$ cat src/rtl/mul_pkg.sv
// Shared definitions for the sequential shift-add multiplier.
// Holds the default operand width, the controller state encoding and
// the iteration counter width.
package mul_pkg;

   localparam int MUL_WIDTH = 32;

   typedef enum logic [1:0] {
      IDLE = 2'd0,
      RUN  = 2'd1,
      FIN  = 2'd2
   } mul_state_e;

   // The counter must reach WIDTH-1 and also hold the remaining-shift
   // arithmetic, hence one bit more than log2 of the width.
   function automatic int cnt_width(input int width);
      return $clog2(width) + 1;
   endfunction

   localparam int MUL_CNT_W = cnt_width(MUL_WIDTH);

endpackage

$ cat src/rtl/mul_step.sv
// One combinational shift-add iteration of the unsigned multiplier.
// The accumulator holds {partial product, unprocessed multiplier bits};
// the add may carry out of the upper half and that carry is shifted back in.
module mul_step
   import mul_pkg::*;
#(
   parameter int WIDTH = MUL_WIDTH
) (
   input  logic [2*WIDTH-1:0] acc_i,
   input  logic [WIDTH-1:0]   mcand_i,
   output logic [2*WIDTH-1:0] acc_o
);

   logic [WIDTH:0] upper;

   // Conditionally add the multiplicand to the upper half, then shift right
   always_comb begin
      upper = {1'b0, acc_i[2*WIDTH-1:WIDTH]};
      if (acc_i[0]) begin
         upper = upper + {1'b0, mcand_i};
      end
      acc_o = {upper, acc_i[WIDTH-1:1]};
   end

endmodule

$ cat src/rtl/mul_ctrl.sv
// Multi-cycle signed/unsigned multiplier controller.
// Operands are captured as magnitudes, multiplied by mul_step one bit per
// RUN cycle, and the sign is restored when the product is written to hi/lo.
// Optional macro MUL_EARLY_TERM_EN ends RUN once the remaining multiplier
// bits are all zero and right-aligns the partial product accordingly.
module mul_ctrl
   import mul_pkg::*;
#(
   parameter int WIDTH = MUL_WIDTH
) (
   input  logic             clk,
   input  logic             rst_n,
   input  logic             start,
   input  logic             is_signed,
   input  logic [WIDTH-1:0] a,
   input  logic [WIDTH-1:0] b,
   input  logic             flush,
   output logic             busy,
   output logic             done,
   output logic [WIDTH-1:0] hi,
   output logic [WIDTH-1:0] lo
);

   localparam int CntW = cnt_width(WIDTH);

   mul_state_e         state_q;
   logic [2*WIDTH-1:0] acc_q;
   logic [2*WIDTH-1:0] acc_d;
   logic [WIDTH-1:0]   mcand_q;
   logic [CntW-1:0]    cnt_q;
   logic               neg_q;
   logic               busy_q;
   logic               done_q;
   logic [WIDTH-1:0]   hi_q;
   logic [WIDTH-1:0]   lo_q;
`ifdef MUL_EARLY_TERM_EN
   logic [WIDTH-2:0]   rem_q;
   logic [CntW-1:0]    shamt;
`endif

   logic               startOk;
   logic               lastStep;
   logic [WIDTH-1:0]   absA;
   logic [WIDTH-1:0]   absB;
   logic [2*WIDTH-1:0] aligned;
   logic [2*WIDTH-1:0] result;

   mul_step #(.WIDTH(WIDTH)) u_step (
      .acc_i   (acc_q),
      .mcand_i (mcand_q),
      .acc_o   (acc_d)
   );

   // Operand magnitudes, termination test and sign-corrected final product
   always_comb begin
      startOk = start && !flush;
      absA    = (is_signed && a[WIDTH-1]) ? (~a + 1'b1) : a;
      absB    = (is_signed && b[WIDTH-1]) ? (~b + 1'b1) : b;
`ifdef MUL_EARLY_TERM_EN
      lastStep = (cnt_q == CntW'(WIDTH - 1)) || (rem_q == '0);
      shamt    = CntW'(WIDTH - 1) - cnt_q;
      aligned  = acc_d >> shamt;
`else
      lastStep = (cnt_q == CntW'(WIDTH - 1));
      aligned  = acc_d;
`endif
      result = neg_q ? (~aligned + 1'b1) : aligned;
   end

   // Controller FSM with datapath registers and registered busy/done
   always_ff @(posedge clk or negedge rst_n) begin
      if (!rst_n) begin
         state_q <= IDLE;
         acc_q   <= '0;
         mcand_q <= '0;
         cnt_q   <= '0;
         neg_q   <= 1'b0;
         busy_q  <= 1'b0;
         done_q  <= 1'b0;
         hi_q    <= '0;
         lo_q    <= '0;
`ifdef MUL_EARLY_TERM_EN
         rem_q   <= '0;
`endif
      end else begin
         done_q <= 1'b0;
         case (state_q)
            IDLE, FIN: begin
               busy_q <= startOk;
               if (startOk) begin
                  state_q <= RUN;
                  mcand_q <= absA;
                  acc_q   <= {{WIDTH{1'b0}}, absB};
                  cnt_q   <= '0;
                  neg_q   <= is_signed && (a[WIDTH-1] ^ b[WIDTH-1]);
`ifdef MUL_EARLY_TERM_EN
                  rem_q   <= absB[WIDTH-1:1];
`endif
               end else begin
                  state_q <= IDLE;
               end
            end
            RUN: begin
               if (flush) begin
                  state_q <= IDLE;
                  busy_q  <= 1'b0;
               end else if (lastStep) begin
                  state_q <= FIN;
                  busy_q  <= 1'b0;
                  done_q  <= 1'b1;
                  hi_q    <= result[2*WIDTH-1:WIDTH];
                  lo_q    <= result[WIDTH-1:0];
               end else begin
                  acc_q <= acc_d;
                  cnt_q <= cnt_q + 1'b1;
`ifdef MUL_EARLY_TERM_EN
                  rem_q <= rem_q >> 1;
`endif
               end
            end
            default: begin
               state_q <= IDLE;
               busy_q  <= 1'b0;
            end
         endcase
      end
   end

   assign busy = busy_q;
   assign done = done_q;
   assign hi   = hi_q;
   assign lo   = lo_q;

endmodule

$ cat config.mk
export PLATFORM = ihp-sg13g2
export DESIGN_NAME = mul_ctrl
export DESIGN_NICKNAME = d
export VERILOG_FILES = /design/src/rtl/mul_pkg.sv /design/src/rtl/mul_step.sv /design/src/rtl/mul_ctrl.sv
export SDC_FILE = /design/constraint.sdc
export NUM_CORES = 1
export LEC_CHECK = 0
export BUFFER_PORTS_ARGS = -buffer_cell sg13g2_buf_4
export CORE_UTILIZATION = 61
export CTS_BUF_LIST = sg13g2_buf_4 sg13g2_buf_8 sg13g2_buf_16
export CTS_CLUSTER_SIZE = 7
export DETAILED_ROUTE_END_ITERATION = 6
export PLACE_DENSITY_LB_ADDON = 0.2
export SYNTH_ARGS = -nofsm -noshare
export SYNTH_HDL_FRONTEND = slang
export SYNTH_SLANG_ARGS = --single-unit
export TNS_END_PERCENT = 20
$ cat constraint.sdc
create_clock -name clk -period 4.5 [get_ports clk]
set_clock_uncertainty 0.1 [all_clocks]
set_input_delay 1.35 -clock clk [delete_from_list [all_inputs] [get_ports clk]]
set_output_delay 1.35 -clock clk [all_outputs]
set_load 0.005 [all_outputs]
==> metrics.md <==
| Metric | Value |
|---|---|
| Internal reg-to-reg setup slack | `0.94 ns` |
| Cts hold-fix bufs | `0` |
| DRC violation total after the first TritonRoute iteration | `596` |
| First-pass GRT wire length | `69.20 mm` |
| R2R depth | `15` |
| Worst Path Arrival | `between 4 and 5 ns` |
| Number of diodes added for antenna fixing | `0` |
| Crit path launch | `a[1]` |
| Net switching power figure | `1.727 mW` |
| Total grt overflow | `0` |
| Switching share of total power | `0.2954` |
| Crit path top cell by count | `sg13g2_nor4_1` |
| Synth Register Bits | `170` |
| Placer's final routability congestion estimate | `0.5080` |
| Number of cells on the critical path | `17` |
| Remaining DRCs | `0` |
| Post-synth design cell area | `21700 µm²` |
| Worst-case vdd ir drop | `5.459 mV` |
| I/O pins | `135` |
| Slack of the critical path | `roughly 0.45 ns` |
| Area growth from synthesis to final layout | `15.32%` |
| Post-CTS resize count | `0` |
| Pin count of the biggest net entering global routing | `17` |
| Die area | `50000 µm²` |
| Final Hold Fails | `0` |
| Critical path class | `primary input to flop` |
| Max frequency | `between 200 and 250 MHz` |
| Floorplan Core Area | `~35000 µm²` |
| Insertion delay to the later sink of the worst-skew pair | `0.37 ns` |
| Library cells used by synthesis | `38` |
| Remaining antenna violation count | `0` |
| Worst min-delay path class | `flop to flop` |
| Via count | `10950` |
| Share of total power in the clock network | `0.270` |
| TritonCTS Sinks | `170` |
| Worst slack at placement | `~0.078 ns` |
| RSZ-0062 raised after global routing | `no` |
| Critical Path Sink | `mcand_q[31]` |
| Post-route core utilization | `0.7180` |
| Die width | `223.6 µm` |
| Power per Cell Area | `233.7 nW/µm²` |
| Maximum fanout along the worst path | `4` |
| Number of max-fanout violations in the final report | `1` |
| Sequential-to-total area share from yosys stat | `0.3838` |
| Sum of net half-perimeters after detailed placement | `roughly 34 mm` |
| Count of final max-slew check failures | `0` |
| CP top delay family | `simple AND/OR/NAND/NOR gates` |
| Leakage power | `778.6 nW` |
| DR WL Metal4 | `between 1.5 and 2 mm` |
| Post-CTS setup-driven buffer insertion count | `0` |
| Reg-to-Reg Start | `acc_q[2]` |
| Endpoint required time on the critical path | `roughly 4.7 ns` |
| Net total in the final layout | `about 1800` |
| Post-route insts no fill | `1751` |
| Tap cell instance count | `0` |
| Post-Place Cells | `between 1500 and 2000` |
| Period Utilization, post-route | `0.9007` |
| Maximum single-stage delay on the critical path | `roughly 0.30 ns` |
| Number of buffers added by the clock tree synthesis step | `49` |
| Failing checks | `fanout limit` |
| Nets in the synthesized netlist | `1630` |
| Worst reg2reg endpoint | `hi[31]` |
| Leading post-synthesis cells by cell area | `sg13g2_dfrbpq_1 38%, sg13g2_o21ai_1 9.4%, sg13g2_nand2_1 8.3%, sg13g2_xnor2_1 6.8%, sg13g2_xor2_1 5.2%` |
| Average size of a mapped cell | `about 14 µm²` |
| Internal power summed over all cells | `just over 4 mW` |
| Category of the worst setup path launch point | `primary input` |
| Y dimension of the die | `223.6 µm` |
| Count of yosys warnings during synthesis | `1` |
| Router iterations before antenna repair | `4` |
| Initial Utilization | `0.6226` |
| Post-DR vias/cell | `6.254` |
| Cell-by-cell trace of the critical path | `buf_4 -> nor4_1 -> buf_1 -> and4_1 -> and4_1 -> nand4_1 -> nor4_1 -> and3_1 -> nand2_1 -> nor4_1 -> nand2b_1 -> nor3_1 -> nand2b_1 -> nor3_1 -> nor2b_1 -> o21ai_1 -> o21ai_1` |
| Clock tree from TritonCTS | `built` |
| Clock-pin slew on the worst setup and hold paths | `about 0.03 ns` |
| Wire length on Metal3 | `18.88 mm` |
| Most used DFF post-synth | `sg13g2_dfrbpq_1` |
| Power share of the combinational group | `0.284` |
| Actual transition at the worst max-transition pin | `0.3969 ns` |
| Via count of the first global-routing pass | `10820` |
| Row Count | `49` |
| Highest routed layer | `Metal5` |
| Synth top area share | `0.3838` |
| Number of failing setup endpoints in the final timing report | `0` |
| Power Total | `5.847 mW` |
| Post-Synthesis Cells | `1561` |
| Total Routed Length | `43.40 mm` |
| Count of input and output buffers | `134` |
| Relative max-transition margin | `0.8417` |
| Synth area leader | `sg13g2_dfrbpq_1` |
| Fraction of layout cells with a size suffix above 1 | `0.1188` |
| Average detailed-routed wire length per instance | `24.78 µm` |
| Number of antenna violations at the first check in global routing | `0` |
| Final critical delay including setup and external delays | `4.053 ns` |
| # Max-Cap Violations | `0` |
| DRT Metal2 WL | `22.80 mm` |
| Category of the worst setup path capture point | `flop` |
| Cell at the root of the clock tree | `sg13g2_buf_8` |
| Post-route setup TNS | `0 ns` |
| GRT Util Overall | `0.1134` |
| Cell at the slowest stage of the critical path | `sg13g2_nor4_1` |
| Maximum buffer depth of the clock tree | `3` |
| Clock H-tree levels | `5` |
| Relative contribution of sequential cells to total power | `0.447` |
| Result of the run | `finished, violations left` |
| Total buffers and inverters traversed by the critical path | `2` |
[registers in the layout (all words and copies together), names as in the netlist]
signal / count
hi: 32
mcand_q: 32
state_q: 1
lo: 32
cnt_q: 6
neg_q: 1
busy: 1
acc_q: 64
done: 1
[power by group through the flow]
stage	registers (mW)	logic [mW]	clock network [mW]
after floorplan	2.47	1.42	0
after global placement	2.62	1.58	0
after detailed placement	2.62	1.62	0
after CTS	2.61	1.64	1.58
after global routing	2.64	1.83	1.65
final	2.61	1.66	1.58
[cells in the mapped netlist (5+ instances only)]
master           number
sg13g2_buf_4          5
sg13g2_buf_8          7
sg13g2_xnor2_1      101
sg13g2_a21o_1        25
sg13g2_or2_1         20
sg13g2_nand3b_1       8
sg13g2_or2_2          5
sg13g2_mux2_1        13
sg13g2_or4_1          9
sg13g2_nor3_1        37
sg13g2_o21ai_1      226
sg13g2_or3_1         12
sg13g2_xor2_1        78
sg13g2_nand2_1      248
sg13g2_nor2b_1        9
sg13g2_a22oi_1       19
sg13g2_nand4_1       20
sg13g2_buf_1        116
sg13g2_a221oi_1      14
sg13g2_nor2_1       121
sg13g2_nor3_2         5
sg13g2_nor4_1        17
sg13g2_nand3_1       40
sg13g2_inv_1         59
sg13g2_buf_2          5
sg13g2_dfrbpq_1     170
sg13g2_and3_1        16
sg13g2_and2_1        30
sg13g2_nand2b_1      30
sg13g2_a21oi_1       78
[per-layer routing]
layer,up-vias,GRT usage
Metal5,-,0
Metal4,4,0.0009569
Metal3,272,0.1766
Metal2,4942,0.2880
Metal1,5732,-
[layout make-up]
class                   instances  area (µm²)
flip-flops and latches        170        8328
clock buffers                  49        1504
repair buffers                264        2890
clock inverters                10       54.43
multi-input cells            1198       11910
inverters                      60       332.0
fillers                      1668        9829
[placed cells by master, fill, tap and decap left out, types with 8 or more instances in the layout]
| cell | Yosys | final |
|---|---|---|
| sg13g2_nor3_1 | 37 | 37 |
| sg13g2_or4_1 | 9 | 9 |
| sg13g2_nand4_1 | 20 | 20 |
| sg13g2_a21oi_1 | 78 | 78 |
| sg13g2_nand2_1 | 248 | 248 |
| sg13g2_a21o_1 | 25 | 25 |
| sg13g2_or3_1 | 12 | 12 |
| sg13g2_o21ai_1 | 226 | 226 |
| sg13g2_mux2_1 | 13 | 13 |
| sg13g2_nor2_1 | 121 | 121 |
| sg13g2_xnor2_1 | 101 | 101 |
| sg13g2_nor4_1 | 17 | 17 |
| sg13g2_buf_8 | 7 | 33 |
| sg13g2_nand3b_1 | 8 | 8 |
| sg13g2_xor2_1 | 78 | 78 |
| sg13g2_a22oi_1 | 19 | 19 |
| sg13g2_and2_1 | 30 | 30 |
| sg13g2_or2_1 | 20 | 20 |
| sg13g2_buf_16 | 0 | 16 |
| sg13g2_nor2b_1 | 9 | 9 |
| sg13g2_nand2b_1 | 30 | 30 |
| sg13g2_buf_1 | 116 | 129 |
| sg13g2_dfrbpq_1 | 170 | 170 |
| sg13g2_and3_1 | 16 | 16 |
| sg13g2_inv_1 | 59 | 69 |
| sg13g2_buf_4 | 5 | 134 |
| sg13g2_nand3_1 | 40 | 40 |
| sg13g2_a221oi_1 | 14 | 14 |
[tightest hold or removal path, cell delays in order, from the launching register on]
cell and delay [ns]:
sg13g2_dfrbpq_1 0.17, sg13g2_nand2_1 0.04, sg13g2_o21ai_1 0.04
[how the worst min path moves through the flow]
stage             endpoint         from  slack (ns)  cells after the start
2_1_floorplan     cnt_q[5]     cnt_q[5]        0.17                      1
3_3_place_gp   mcand_q[13]  mcand_q[13]        0.17                      2
3_5_place_dp         hi[9]        hi[9]        0.18                      2
4_1_cts              hi[9]        hi[9]        0.19                      2
5_1_grt              lo[8]        lo[8]        0.20                      2
6_report             hi[9]        hi[9]        0.18                      2
[through the flow]
stage	hold slack [ns]	cell area (µm²)
3_5_place_dp	0.1782	23460
6_report	0.1818	25020
3_3_place_gp	0.1742	23460
4_1_cts	0.1853	25020
5_1_grt	0.1993	25020
2_1_floorplan	0.1665	21700
[kinds of logic (layout without fill, tap and decap cells)]
family                    Yosys count  in the layout  share of synthesized area
xor gates and xnor gates          179            179                     0.1197
buffers and inverters             193            383                    0.06715
DFF                               170            170                     0.3838
muxes                              17             17                    0.01455
and+or+nand+nor                   640            640                     0.2541
AOI/OAI and AO/OA                 362            362                     0.1606
(Power assumes the default switching activity.)
